## src/rtl/noc_pkg.sv

```systemverilog
// Shared constants and types for the 5-port NoC router.
package noc_pkg;

  localparam int unsigned NUM_PORTS = 5;
  localparam int unsigned PORT_W    = 3;

  typedef enum logic [PORT_W-1:0] {
    PORT_NORTH,
    PORT_SOUTH,
    PORT_EAST,
    PORT_WEST,
    PORT_LOCAL
  } port_e;

  typedef logic [NUM_PORTS-1:0] port_mask_t;
  typedef logic [PORT_W-1:0]    port_idx_t;

  // Increment modulo NUM_PORTS.
  function automatic port_idx_t next_port(input port_idx_t p);
    return (p == port_idx_t'(PORT_LOCAL)) ? '0 : p + port_idx_t'(1);
  endfunction

endpackage

```

## src/rtl/noc_rr_arbiter.sv

```systemverilog
// Per-output wormhole round-robin arbiter: combinational grant plus next lock/owner/ptr.
module noc_rr_arbiter
  import noc_pkg::*;
(
  input  port_mask_t req,
  input  logic       ready,
  input  port_mask_t tail,
  input  logic       lock,
  input  port_idx_t  owner,
  input  port_idx_t  ptr,
  output port_mask_t gnt,
  output logic       lock_nxt,
  output port_idx_t  owner_nxt,
  output port_idx_t  ptr_nxt
);

  port_idx_t scan;
  port_idx_t win;
  logic      found;

  always_comb begin
    gnt   = '0;
    win   = owner;
    found = 1'b0;
    scan  = ptr;
    if (lock) begin
      found = req[owner];
    end else begin
      for (int i = 0; i < NUM_PORTS; i++) begin
        if (!found && req[scan]) begin
          found = 1'b1;
          win   = scan;
        end
        scan = next_port(scan);
      end
    end
    if (found && ready) begin
      gnt[win] = 1'b1;
    end

    lock_nxt  = lock;
    owner_nxt = owner;
    ptr_nxt   = ptr;
    // Pointer only moves at packet end, so fairness is per packet, not per flit.
    if (|gnt) begin
      if (tail[win]) begin
        lock_nxt = 1'b0;
        ptr_nxt  = next_port(win);
      end else begin
        lock_nxt  = 1'b1;
        owner_nxt = win;
      end
    end
  end

endmodule

```

## src/rtl/noc_switch_allocator.sv

```systemverilog
// Output-port switch allocator: builds per-output request masks, flags protocol errors,
// and merges per-output grants into crossbar selects and input accepts.
module noc_switch_allocator
  import noc_pkg::*;
(
  input  logic                                clk,
  input  logic                                rst,
  input  port_mask_t                          req_valid_i,
  input  logic [NUM_PORTS-1:0][PORT_W-1:0]    req_dest_i,
  input  port_mask_t                          req_tail_i,
  input  port_mask_t                          out_ready_i,
  output logic [NUM_PORTS-1:0][NUM_PORTS-1:0] xbar_sel_o,
  output port_mask_t                          in_accept_o,
  output port_mask_t                          out_lock_o,
  output logic                                err_o
);

  port_mask_t lock_q;
  port_idx_t  owner_q [NUM_PORTS];
  port_idx_t  ptr_q   [NUM_PORTS];
  logic       err_q;

  logic       lock_d  [NUM_PORTS];
  port_idx_t  owner_d [NUM_PORTS];
  port_idx_t  ptr_d   [NUM_PORTS];
  logic       err_d;

  port_mask_t bad_dest;
  port_mask_t conflict;
  port_mask_t req_mask [NUM_PORTS];
  port_mask_t gnt      [NUM_PORTS];

  // An input that owns a locked output may only address that output.
  always_comb begin
    bad_dest = '0;
    conflict = '0;
    for (int p = 0; p < NUM_PORTS; p++) begin
      bad_dest[p] = req_valid_i[p] && (req_dest_i[p] >= port_idx_t'(NUM_PORTS));
      for (int o = 0; o < NUM_PORTS; o++) begin
        if (lock_q[o] && (owner_q[o] == port_idx_t'(p)) && req_valid_i[p] &&
            (req_dest_i[p] != port_idx_t'(o))) begin
          conflict[p] = 1'b1;
        end
      end
    end
    err_d = err_q | (|bad_dest) | (|conflict);
  end

  always_comb begin
    for (int o = 0; o < NUM_PORTS; o++) begin
      req_mask[o] = '0;
      for (int p = 0; p < NUM_PORTS; p++) begin
        req_mask[o][p] = req_valid_i[p] && !bad_dest[p] && !conflict[p] &&
                         (req_dest_i[p] == port_idx_t'(o));
      end
    end
  end

  for (genvar o = 0; o < NUM_PORTS; o++) begin : g_arb
    noc_rr_arbiter u_arb (
      .req       (req_mask[o]),
      .ready     (out_ready_i[o]),
      .tail      (req_tail_i),
      .lock      (lock_q[o]),
      .owner     (owner_q[o]),
      .ptr       (ptr_q[o]),
      .gnt       (gnt[o]),
      .lock_nxt  (lock_d[o]),
      .owner_nxt (owner_d[o]),
      .ptr_nxt   (ptr_d[o])
    );
  end

  always_comb begin
    xbar_sel_o  = '0;
    in_accept_o = '0;
    if (!rst) begin
      for (int o = 0; o < NUM_PORTS; o++) begin
        xbar_sel_o[o] = gnt[o];
        in_accept_o   = in_accept_o | gnt[o];
      end
    end
  end

  assign out_lock_o = rst ? '0 : lock_q;
  assign err_o      = err_q & ~rst;

  always_ff @(posedge clk) begin
    if (rst) begin
      lock_q <= '0;
      err_q  <= 1'b0;
      for (int o = 0; o < NUM_PORTS; o++) begin
        owner_q[o] <= '0;
        ptr_q[o]   <= port_idx_t'(o);
      end
    end else begin
      err_q <= err_d;
      for (int o = 0; o < NUM_PORTS; o++) begin
        lock_q[o]  <= lock_d[o];
        owner_q[o] <= owner_d[o];
        ptr_q[o]   <= ptr_d[o];
      end
    end
  end

endmodule

```

## config.mk

```make
export PLATFORM = ihp-sg13g2
export DESIGN_NAME = noc_switch_allocator
export DESIGN_NICKNAME = d
export VERILOG_FILES = /design/src/rtl/noc_pkg.sv /design/src/rtl/noc_rr_arbiter.sv /design/src/rtl/noc_switch_allocator.sv
export SDC_FILE = /design/constraint.sdc
export NUM_CORES = 1
export LEC_CHECK = 0
export ABC_AREA = 1
export BUFFER_PORTS_ARGS = -buffer_cell sg13g2_buf_4
export CORE_UTILIZATION = 58
export CTS_CLUSTER_DIAMETER = 120
export DETAILED_ROUTE_END_ITERATION = 12
export PLACE_DENSITY = 0.8
export SYNTH_ARGS = -nofsm -noshare
export SYNTH_HDL_FRONTEND = slang
export SYNTH_SLANG_ARGS = --single-unit
```

## constraint.sdc

```tcl
create_clock -name clk -period 2.3 [get_ports clk]
set_input_delay 0.115 -clock clk [delete_from_list [all_inputs] [get_ports clk]]
set_output_delay 0.115 -clock clk [all_outputs]
set_load 0.01 [all_outputs]
```

# Word-level counts from Yosys, hierarchy flattened
# Memories as Yosys holds them, arrays and structs flattened.
# Cells that the tools add are included.
[word_totals] regBits=6 ram_bits=30 in_bits=32 out_inout_bits=36 elab_cells=634 memories=2
[op_classes] n_mux=256 n_bitwise=18 n_reduce_logical=197 addsub=25 n_lt_le_gt_ge=45 eq_ne=85
[memory_table] name="owner_q" depth=5 word_bits=3 read_ports=5 rd_ports_with_merged_regs=0 wr=5 line_no="noc_switch_allocator.sv:19" source="port_idx_t owner_q [NUM_PORTS];"
[memory_table] name="ptr_q" depth=5 word_bits=3 read_ports=5 rd_ports_with_merged_regs=0 wr=5 line_no="noc_switch_allocator.sv:20" source="port_idx_t ptr_q [NUM_PORTS];"
[op_table] op="$mux W3" n=85
[op_table] op="$logic_and A1 B1 Y1" n=145
[op_table] op="$lt A3 B4 Y1 const B" n=35
[op_table] op="$mux W1" n=123
[op_table] op="$bmux W1 S3" n=35
[op_table] op="$eq A3 B3 Y1 const B" n=35
[op_table] op="$add A3 B1 Y3 const B" n=25
[op_table] op="$eq A3 B2 Y1 const B" n=20
[op_table] op="$mux W5" n=7
[op_table] op="$reduce_or A5 Y1" n=7
[op_table] op="$eq A3 B1 Y1 const B" n=10
[op_table] op="$logic_not A1 Y1" n=30
[op_table] op="$logic_not A3 Y1" n=10
[op_table] op="$ne A3 B2 Y1 const B" n=10
[op_table] op="$mux W25" n=1
[op_table] op="$or A5 B5 Y5" n=4
[op_table] op="$demux W1 S3" n=5
[op_table] op="$ge A3 B1 Y1 const B" n=5
[op_table] op="$ge A3 B3 Y1 const B" n=5
[op_table] op="$ne A3 B1 Y1 const B" n=5
[op_table] op="$ne A3 B3 Y1 const B" n=5
[op_table] op="$reduce_bool A3 Y1" n=5
[op_table] op="$or A1 B1 Y1" n=12
[op_table] op="$and A1 B1 Y1" n=1
[op_table] op="$not A1 Y1" n=1

# Longest topological paths before layout
# Gate-level depths: netlist of the first run.
[depth] word_depth=42 ltp_mapped=33 ltp_nobuf=30

# Cells and area by module
# A second synthesis of the first run with hierarchy kept.
[unflattened] cells_unflattened=1454 hier_area_um2=14344.5
[by_module_without_submodules] mod="noc_rr_arbiter at g_arb[1].u_arb ..." n_inst=3 cells_each=236 seq_area_each_um2=0.0 area_each_um2=2121.0
[by_module_without_submodules] mod="noc_switch_allocator" n_inst=1 cells_each=315 seq_area_each_um2=1763.6 area_each_um2=4134.9
[by_module_without_submodules] mod="noc_rr_arbiter at g_arb[0].u_arb" n_inst=1 cells_each=230 seq_area_each_um2=0.0 area_each_um2=2070.2
[by_module_without_submodules] mod="noc_rr_arbiter at g_arb[4].u_arb" n_inst=1 cells_each=201 seq_area_each_um2=0.0 area_each_um2=1776.3

# Worst setup path after synthesis of the first run
# OpenSTA, ideal clock, no wires.
[synth_path] kind="register -> register" startpoint="memory owner_q[0][12] (netlist bit)" endpoint="memory owner_q[0][4] (netlist bit)" t_arrival_ns=2.169 t_required_ns=2.181 setup_time_ns=0.119 stages_incl_launch_ff=31 path_buffers=4 synth_period_minus_slack_ns=2.287 path_slack_ns=0.013 path_cell_list="dfrbpq_1 buf_8 nand2_2 inv_2 nand2_2 nor2_2 a21oi_1 nand3_1 buf_8 nor2_2 inv_1 o21ai_1 o21ai_1 o21ai_1 buf_4 nor2_2 nand3_1 nor2_2 nor2_1 nand2_2 nand2_2 nand2_2 nand2_2 nand2_2 nand2_2 nand3_1 nor2b_2 buf_8 nand2_2 nand2_2 nor2_2"
[synth_rtl] item="start: declaration" line_no="noc_switch_allocator.sv:19"

==> metrics.cfg, run 1 <==
[floorplanning]
start_util = 0.588
ios = 68
core_mm2 = 0.0208
num_tap_cells = 0
die_y_um = 180
fp-row-count = 38
die_area_mm2 = 0.0325
die_x_um = 180

[sta]
drv_fanout = 0
slew_headroom = 0.857
max_freq_mhz = 296
tns_ps = -55890
min_period_over_period = 1.47
tightestPinTransition_ps = 359
finalCriticalPeriod_ps = 3370
hold_viol_final = 0
hold_slack_ps = 109
finalSetupViolCount = 65
skew_ps = 6.66
layout_setup_ws_ps = -1070
rsz0062_at_grt = true
finalMaxSlewViolations = 0

[route]
via_per_inst = 7.40
wl_metal2_um = 22600
ant_nets = 0
drtPass1Iterations = 6
drc_errors = 0
vias = 14600
wl_metal4_um = 20200
drt_wl_total_um = 67800
wl_per_cell_um = 34.4
drtIter0Drc = 2522
metal3_length_um = 23000

[final_layout]
stdcell_area_mm2 = 0.0195
fin_nets = 2001
fin_util = 0.938
area_delta_synth_final_pct = 59.6
diodes = 0
finalNonFillerCells = 1971
layout-drive-gt1-share = 0.319

[setup_path]
regToRegSetupSlack_ps = -1070
path_max_fanout = 5
critPathArrivalTime_ps = 3410
critPathMostFrequentCell = nand2_2
crit_end = owner_q[0][9]$_SDFFE_PP0P_
cp_slowest_cell = nand3_1
required_ps = 2330
crit_start = owner_q[0][3]$_SDFFE_PP0P_
cpPeakStageDelay_ps = 260
r2r-end = owner_q[0][9]$_SDFFE_PP0P_
timing.rr.start = owner_q[0][3]$_SDFFE_PP0P_
path_class = flip-flop to flip-flop
cp-start-kind = flip-flop
reg2regPathDepth = 29
end_kind = flip-flop

[global_routing]
grt_pass1_wl_um = 74900
antenna_found_initial = 0
grt.total_usage = 0.198
grt_max_degree = 9
grt_overflow = 0
grt_pass1_vias = 11100

[synthesis]
synth_seq_cells = 36
netlist_area_mm2 = 0.0122
synth_area_leaders = nand2_1 (17%), dfrbpq_1 (14%), nor2_1 (9.8%), nand3_1 (8.4%), inv_1 (6.4%)
synth-compound-area-share = 0.138
synth_warnings = 3
syn_inst = 1259
synth_mux_area_frac = 0
synth_top_area_frac = 0.171
synthXorXnorAreaFrac = 0.00593
yosys.area_share.simple = 0.572
ys_seq_area_frac = 0.144
ys_types = 36
synth_ff_type = dfrbpq_1
post-synth-top-area-cell = nand2_1
synth_comb_area_leader = simple AND/OR/NAND/NOR gates
post_synth.cell_area_avg_um2 = 9.72

[clock_network]
htree_levels = 3
cts.sinks = 36
cts_max_path_buffers = 2
cts_tree = built
root_buffer = buf_8
clk_pin_slew_worst_paths_ps = 40
clk_latency_ps = 190
numCtsBuffers = 9

[placement]
gp_congestion = 0.526
io_buffer_count = 67
hpwl_um = 30300
dp.cells = 1744
placed_cell_area_mm2 = 0.0160

[pwr]
powerDensity_mw_per_mm2 = 676
leakage_nw = 326
p_seq_frac = 0.097
p_comb_frac = 0.861
switching_share = 0.555
ir_worst_vdd_mv = 25.2
pwr-share-clk = 0.042
power_switching_w = 0.00733
p_int_w = 0.00587

[flow_run]
drv_cap = 0

[run_status]
violations = setup timing
status = finished with violations

[worst_hold_path]
hp-class = input pin to flip-flop

==> layout by cell type (no fill, tap or decap), types with 19 or more instances in the layout <==
cell type and n:
a21oi_1 50, a21oi_2 37, buf_1 533, buf_2 76, buf_4 53, buf_8 53
dfrbpq_2 19, inv_1 125, inv_2 44, nand2_1 188, nand2_2 166, nand3_1 113
nor2_1 104, nor2_2 111, nor2b_1 26, nor2b_2 20, nor3_1 19, o21ai_1 75
tiehi 36
==> cells in the mapped netlist (6+ instances only) <==
cell,count
nor2b_2,14
buf_8,15
inv_1,144
nand2b_1,15
nor2b_1,32
a21oi_2,9
o21ai_1,75
nand3_1,113
nor2_1,166
a22oi_1,10
inv_2,29
inv_4,6
nor4_1,12
nand2_2,65
nor3_1,30
buf_2,12
nand3b_1,6
buf_1,7
dfrbpq_1,36
a21oi_1,78
nor2_2,49
nand2_1,289
nand4_1,13
nor3_2,6
buf_4,8
==> layer usage <==
metal / track usage / vias up / part of all wire
Metal5: 0 / - / 0.030
Metal4: 0.0937 / 420 / 0.30
Metal3: 0.244 / 2547 / 0.34
Metal2: 0.495 / 6181 / 0.33
Metal1: - / 5432 / -
==> final cells by class <==
type | count | area (µm²)
tie | 36 | 261
clock inverter | 4 | 21.8
fill | 396 | 1290
multi-input combinational | 1000 | 9730
clock buffer | 9 | 212
sequential | 36 | 1800
inverter | 180 | 1150
timing repair buffer | 706 | 6360
==> cells by family after synthesis <==
| family | after synthesis |
|---|---|
| buf+inv | 222 |
| flops | 36 |
| other cells | 1 |
| compound gates | 176 |
| simple gates | 819 |
| xor+xnor | 5 |
==> how the worst min path moves through the flow <==
| stage | startpoint | to | slack, ps | depth (start not counted) |
|---|---|---|---|---|
| after floorplan | out_ready_i[0] | lock_q[0]$_SDFFE_PP0P_ | 270 | 3 |
| after global placement | rst | ptr_q[0][11]$_SDFFE_PP0P_ | 300 | 2 |
| after detailed placement | rst | ptr_q[0][11]$_SDFFE_PP0P_ | 300 | 2 |
| after CTS | rst | ptr_q[0][11]$_SDFFE_PP0P_ | 110 | 2 |
| after global routing | rst | ptr_q[0][11]$_SDFFE_PP0P_ | 100 | 2 |
| final | rst | ptr_q[0][11]$_SDFFE_PP0P_ | 110 | 2 |
==> registers in the layout (all words and copies together) (netlist names) <==
name	cells
err_q	1
ptr_q	15
owner_q	15
lock_q	5
==> power by group through the flow <==
stage	Combinational (W)	Clock [W]	Sequential (W)
after floorplan	0.00450	0	0.00114
after global placement	0.00662	0	0.00121
after detailed placement	0.00688	0	0.00122
after CTS	0.00777	0.000495	0.00123
after global routing	0.0117	0.000565	0.00128
final	0.0114	0.000555	0.00128
==> critical path: cells and delay by family (launching register included) <==
| family | cells | cell delay, ps |
|---|---|---|
| AND/OR/NAND/NOR | 20 | 2110 |
| flip-flops | 1 | 230 |
| AO/OA/AOI/OAI | 3 | 310 |
| buffers and inverters | 6 | 550 |
==> metrics by stage <==
stage	power, W	setup slack [ps]
finish	0.0132	-1070
global route	0.0135	-1090
CTS	0.00949	-402
detailed placement	0.00810	-448
global placement	0.00783	-371
floorplan	0.00564	12.6
==> what timing repair did <==
item,4_1_cts,5_1_grt
pin swaps,89,156
endpoints found under the setup margin,65,65
hold buffers,0,0
gates resized for setup,151,236
setup buffers,122,140
(Power assumes the default switching activity.)
==> inputs of run 2 (changes only) <==
Settings changed: TNS_END_PERCENT set to 30.
==> run 2 against run 1 <==
Net effect:
- via count fell by 3.2%
- register-to-register slack is essentially flat
- the flow still finishes with violations (setup timing)
- largest cell class unchanged
- largest power group unchanged
- non-clock buffer count down 37
- core utilization down 3.6 points
- sequential share of layout area grew 0.38 points
- setup slack got worse by 16 ps
- clock-buffer cell count did not move
- total power is 6.9% lower
==> metrics.cfg, run 2 (synthesized netlist as in run 1, its figures left out) <==
[sta]
rsz0062_at_grt = true  ; unchanged
drv_fanout = 0  ; unchanged
finalSetupViolCount = 65  ; unchanged
skew_ps = 11.2  ; was 6.66 ps
tightestPinTransition_ps = 372  ; was 359 ps
layout_setup_ws_ps = -1090  ; was -1070 ps
hold_viol_final = 0  ; unchanged
slew_headroom = 0.852  ; was 0.857
finalMaxSlewViolations = 0  ; unchanged
max_freq_mhz = 295  ; was 296 MHz
hold_slack_ps = 135  ; was 109 ps
finalCriticalPeriod_ps = 3390  ; was 3370 ps
min_period_over_period = 1.47  ; about the same

[route]
via_per_inst = 7.30  ; was 7.40
wl_per_cell_um = 33.1  ; was 34.4 µm
drtIter0Drc = 2482  ; was 2522
wl_metal2_um = 21500  ; was 22600 µm
drt_wl_total_um = 64000  ; was 67800 µm
wl_metal4_um = 19400  ; was 20200 µm
drc_errors = 0  ; unchanged
metal3_length_um = 20800  ; was 23000 µm
ant_nets = 0  ; unchanged
drtPass1Iterations = 6  ; unchanged
vias = 14100  ; was 14600

[flow_run]
drv_cap = 0  ; unchanged

[global_routing]
grtUsagemetal2 = 0.486  ; was 0.495
grt.total_usage = 0.197  ; was 0.198
grt_overflow = 0  ; unchanged
metal3_usage = 0.241  ; was 0.244
grt_pass1_vias = 11000  ; was 11100
grt_max_degree = 9  ; unchanged
top_usage_layer = Metal2  ; unchanged
metal4_usage = 0.103  ; was 0.0937
antenna_found_initial = 0  ; unchanged
grt_pass1_wl_um = 74800  ; was 74900 µm

[final_layout]
fill_cells = 510  ; was 396
final_common_cell = buf_1  ; unchanged
diodes = 0  ; unchanged
top_regs = owner_q x15, ptr_q x15, lock_q x5  ; unchanged
mostFrequentLayoutCells = buf_1 (526), nand2_1 (210), nand2_2 (144)  ; was buf_1 (533), nand2_1 (188), nand2_2 (166)
stdcell_area_mm2 = 0.0188  ; was 0.0195 mm²
fin_nets = 1964  ; was 2001
layout-drive-gt1-share = 0.285  ; was 0.319
area_delta_synth_final_pct = 53.5  ; was 59.6%

[floorplanning]
ios = 68  ; unchanged
die_y_um = 180  ; unchanged
num_tap_cells = 0  ; unchanged
core_mm2 = 0.0208  ; unchanged
fp-row-count = 38  ; unchanged
die_x_um = 180  ; unchanged
die_area_mm2 = 0.0325  ; unchanged
start_util = 0.588  ; unchanged

[pwr]
powerDensity_mw_per_mm2 = 654  ; was 676 mW/mm²
leakage_nw = 345  ; was 326 nW
ir_worst_vdd_mv = 31.5  ; was 25.2 mV

[placement]
hpwl_um = 30300  ; unchanged
placed_cell_area_mm2 = 0.0160  ; unchanged
io_buffer_count = 67  ; unchanged
gp_congestion = 0.526  ; unchanged

[setup_path]
critPathMostFrequentCell = nand2_2  ; unchanged
cp_slowest_cell = nor3_1  ; was nand3_1
end_kind = flip-flop  ; unchanged
path_max_fanout = 5  ; unchanged
required_ps = 2330  ; about the same
cp-start-kind = input pin  ; was flip-flop
critPathArrivalTime_ps = 3420  ; was 3410 ps
cpPeakStageDelay_ps = 290  ; was 260 ps
path_class = input pin to flip-flop  ; was flip-flop to flip-flop
reg2regPathDepth = 30  ; was 29

[worst_hold_path]
whs_path_depth = 2  ; unchanged
hp-class = input pin to flip-flop  ; unchanged

[run_status]
violations = setup timing  ; unchanged
status = finished with violations  ; unchanged

[clock_network]
htree_levels = 3  ; unchanged
holdBufCountCts = 0  ; unchanged
cts_max_path_buffers = 2  ; unchanged
numCtsBuffers = 9  ; unchanged
root_buffer = buf_8  ; unchanged
clk_pin_slew_worst_paths_ps = 40  ; about the same
clk_latency_ps = 190  ; about the same
cts_tree = built  ; unchanged
cts.sinks = 36  ; unchanged

[run 2: cell types whose count changed in the layout (fill, tap and decap cells not counted), sizes merged]
cell,change
buf,-37
[run 2: worst paths after layout]
path | start | endpoint | slack [ps]
worst max register to register | owner_q[0][1]$_SDFFE_PP0P_ | owner_q[0][10]$_SDFFE_PP0P_ | -1080
worst min register to register | ptr_q[0][2]$_SDFFE_PP0P_ | ptr_q[0][2]$_SDFFE_PP0P_ | 390
worst max-delay path | req_dest_i[0] | owner_q[0][10]$_SDFFE_PP0P_ | -1090
worst min-delay path | rst | ptr_q[0][11]$_SDFFE_PP0P_ | 140
[run 2: cell type report]
cell class / instances / area [µm²] / area share
clock inverter: 4 / 21.8 / 0.00116
tie: 36 / 261 / 0.0139
multi-input combinational: 1000 / 9520 / 0.507
timing repair buffer: 669 / 5820 / 0.310
clock buffer: 9 / 212 / 0.0113
sequential: 36 / 1800 / 0.0958
inverter: 180 / 1150 / 0.0611
[run 2: layer usage]
metal | vias to the layer above | share of wire
Metal5 | - | 0.036
Metal4 | 457 | 0.30
Metal3 | 2384 | 0.32
Metal2 | 5933 | 0.34
Metal1 | 5339 | -
[run 2: critical path, delay by kind of cell]
kind,cells,cell delay (ps)
buffers and inverters,7,590
AND/OR/NAND/NOR,20,2390
AO/OA/AOI/OAI,2,310
[run 2: through the flow]
step                      setup WS (ps)  TNS (ps)   util  std cells  total power, W
after global placement             -371    -11500  0.771       1744         0.00783
after detailed placement           -448    -19140  0.771       1744         0.00810
after floorplan                    12.6         0      -       1294         0.00564
after global routing              -1090    -58280  0.902       1934          0.0126
final                             -1090    -55460  0.902       1934          0.0123
after CTS                          -400    -18280  0.845       1865         0.00937
[run 2: report_power, final]
part | switching [W] | internal, W | total [W]
registers | 0.000163 | 0.00110 | 0.00126
logic | 0.00648 | 0.00398 | 0.0105
clock network | 0.000270 | 0.000294 | 0.000564
[run 2: repair_timing]
action / 4_1_cts / 5_1_grt
setup endpoints to repair: 65 / 65
pin swaps: 83 / 101
gates resized for setup: 129 / 158
setup buffers: 116 / 78
==> inputs of run 3 (changes only) <==
Settings changed: CORE_UTILIZATION 58 to 50, PLACE_DENSITY 0.8 to 0.68.
Clock period 2.3 ns to 3.3 ns, I/O delays scaled along.
==> run 3 against run 2 <==
Net effect:
- clock power shrank 38%
- highest routed layer unchanged
- the run now ends clean
- die area grew 13%
- global-route usage is 8.7 points lower
- largest cell class unchanged
- wire length is 52% lower
- total power shrank 58%
==> metrics.cfg, run 3 (synthesized netlist as in run 1, its figures left out) <==
[final_layout]
mostFrequentLayoutCells = nand2_1 (289), nor2_1 (162), inv_1 (148)  ; was buf_1 (526), nand2_1 (210), nand2_2 (144)
finalNonFillerCells = 1359  ; was 1934
fin_nets = 1389  ; was 1964
layout-drive-gt1-share = 0.203  ; was 0.285
fill_cells = 1614  ; was 510
fin_util = 0.554  ; was 0.902
area_delta_synth_final_pct = 9.41  ; was 53.5%
final_common_cell = nand2_1  ; was buf_1
diodes = 0  ; unchanged
top_regs = owner_q x15, ptr_q x15, lock_q x5  ; unchanged

[placement]
hpwl_um = 26100  ; was 30300 µm
io_buffer_count = 67  ; unchanged
dp.cells = 1339  ; was 1744
gp_congestion = 0.503  ; was 0.526

[global_routing]
grt_pass1_wl_um = 47100  ; was 74800 µm
grt_max_degree = 9  ; unchanged
grt.total_usage = 0.110  ; was 0.197
grt_pass1_vias = 7513  ; was 11000
grt_overflow = 0  ; unchanged
antenna_found_initial = 0  ; unchanged

[route]
drtIter0Drc = 583  ; was 2482
drtPass1Iterations = 5  ; was 6
ant_nets = 0  ; unchanged
drc_errors = 0  ; unchanged
drt_wl_total_um = 30700  ; was 64000 µm
wl_per_cell_um = 22.6  ; was 33.1 µm
via_per_inst = 5.93  ; was 7.30
vias = 8061  ; was 14100

[clock_network]
clk_latency_ps = 180  ; was 190 ps
cts_max_path_buffers = 2  ; unchanged
numCtsBuffers = 9  ; unchanged
htree_levels = 3  ; unchanged
cts_tree = built  ; unchanged
root_buffer = buf_8  ; unchanged
holdBufCountCts = 0  ; unchanged
clk_pin_slew_worst_paths_ps = 30  ; was 40 ps
cts.sinks = 36  ; unchanged

[sta]
finalMaxSlewViolations = 0  ; unchanged
finalCriticalPeriod_ps = 3050
hold_viol_final = 0  ; unchanged
min_period_over_period = 0.923
finalSetupViolCount = 0  ; was 65
max_freq_mhz = 328
tightestPinTransition_ps = 375  ; was 372 ps
drv_fanout = 0  ; unchanged
skew_ps = 4.61  ; was 11.2 ps
slew_headroom = 0.850  ; was 0.852

[pwr]
leakage_nw = 706  ; was 345 nW
powerDensity_mw_per_mm2 = 383  ; was 654 mW/mm²
ir_worst_vdd_mv = 18.8  ; was 31.5 mV

[setup_path]
r2r-end = ptr_q[0][2]$_SDFFE_PP0P_  ; was owner_q[0][10]$_SDFFE_PP0P_
end_kind = output port  ; was flip-flop
cpPeakStageDelay_ps = 370  ; was 290 ps
critPathArrivalTime_ps = 2880  ; was 3420 ps
path_class = flip-flop to output port  ; was input pin to flip-flop
cp_slowest_cell = nor4_1  ; was nor3_1
crit_start = lock_q[1]$_SDFFE_PP0P_  ; was req_dest_i[0]
regToRegSetupSlack_ps = 370  ; was -1080 ps
critPathMostFrequentCell = nor2_2  ; was nand2_2
cp-start-kind = flip-flop  ; was input pin
timing.rr.start = lock_q[1]$_SDFFE_PP0P_  ; was owner_q[0][1]$_SDFFE_PP0P_
path_max_fanout = 8  ; was 5
required_ps = 3130  ; was 2330 ps
crit_chain = inv_4 > nor2_2 > inv_2 > nor2_1 > a21oi_1 > nand3_1 > buf_8 > nor2_2 > buf_8 > nand2_1 > o21ai_1 > nor2_2 > nor2_2 > nor2b_2 > nor2b_2 > nand3b_1 > nor2_2 > a21oi_2 > nand2_1 > nand2_2 > nor4_1 > nor4_2 > nand2b_1 > buf_4
reg2regPathDepth = 28  ; was 30

[run_status]
status = completed  ; was finished with violations

[floorplanning]
fp-row-count = 41  ; was 38
ios = 68  ; unchanged
core_mm2 = 0.0242  ; was 0.0208 mm²
die_y_um = 191  ; was 180 µm
num_tap_cells = 0  ; unchanged
start_util = 0.506  ; was 0.588
die_x_um = 191  ; was 180 µm
die_area_mm2 = 0.0367  ; was 0.0325 mm²

[worst_hold_path]
hold_end = lock_q[0]$_SDFFE_PP0P_  ; was ptr_q[0][11]$_SDFFE_PP0P_
hp-class = input pin to flip-flop  ; unchanged
min_from = out_ready_i[0]  ; was rst
whs_path_depth = 4  ; was 2

[flow_run]
drv_cap = 0  ; unchanged

## run 3: cell types whose count changed in the layout (fill, tap and decap cells not counted), sizes merged
cell | previous run | this run
buf | 678 | 103
## run 3: how the worst max path moves through the flow
stage                                             to  slack, ps  cells past startpoint
after floorplan           owner_q[0][4]$_SDFFE_PP0P_       1010                     30
after global placement    owner_q[0][0]$_SDFFE_PP0P_        290                     27
after detailed placement    ptr_q[0][2]$_SDFFE_PP0P_        230                     27
after CTS                             in_accept_o[4]         70                     27
after global routing                  in_accept_o[4]        -10                     28
final                                 in_accept_o[3]        250                     24
## run 3: area by class of cell
class                           count  area (µm²)  share of cell area
Multi-Input combinational cell   1000        8840               0.660
Inverter                          180        1080              0.0805
Tie cell                           36         261              0.0195
Clock buffer                        9         212              0.0159
Clock inverter                      4        21.8             0.00163
Timing Repair Buffer               94        1210              0.0902
Sequential cell                    36        1770               0.132
## run 3: where the power goes
| part | switching (W) | internal, W |
|---|---|---|
| clock | 0.000144 | 0.000204 |
| combinational | 0.00255 | 0.00136 |
| sequential | 0.000128 | 0.000758 |
| total | 0.00282 | 0.00232 |
## run 3: timing repair
action | in CTS | in global routing
setup endpoints to repair | 0 | 26
setup buffers | 0 | 7
gates resized for setup | 0 | 14
## run 3: worst max-delay path: cells and delay by family, from the launching register on
kind | cells | cell delay (ps)
buf+inv | 5 | 390
simple gates | 16 | 1740
flops | 1 | 320
compound gates | 3 | 240
## run 3: layer usage
metal | vias up | wire [µm] | track usage
Metal5 | - | 89 | 0
Metal4 | 10 | 1610 | 0.00122
Metal3 | 277 | 13500 | 0.178
Metal2 | 3591 | 15500 | 0.272
Metal1 | 4183 | - | -
## run 3: stage by stage
stage	worst slack, ps	hold WS, ps	cell area, µm²	setup TNS, ps	power [W]
4_1_cts	66.3	246	13200	0	0.00503
3_3_place_gp	287	304	13000	0	0.00464
3_5_place_dp	233	295	13000	0	0.00466
5_1_grt	-10.2	244	13400	-27.7	0.00558
2_1_floorplan	1010	312	12500	0	0.00393
6_report	254	255	13400	0	0.00514
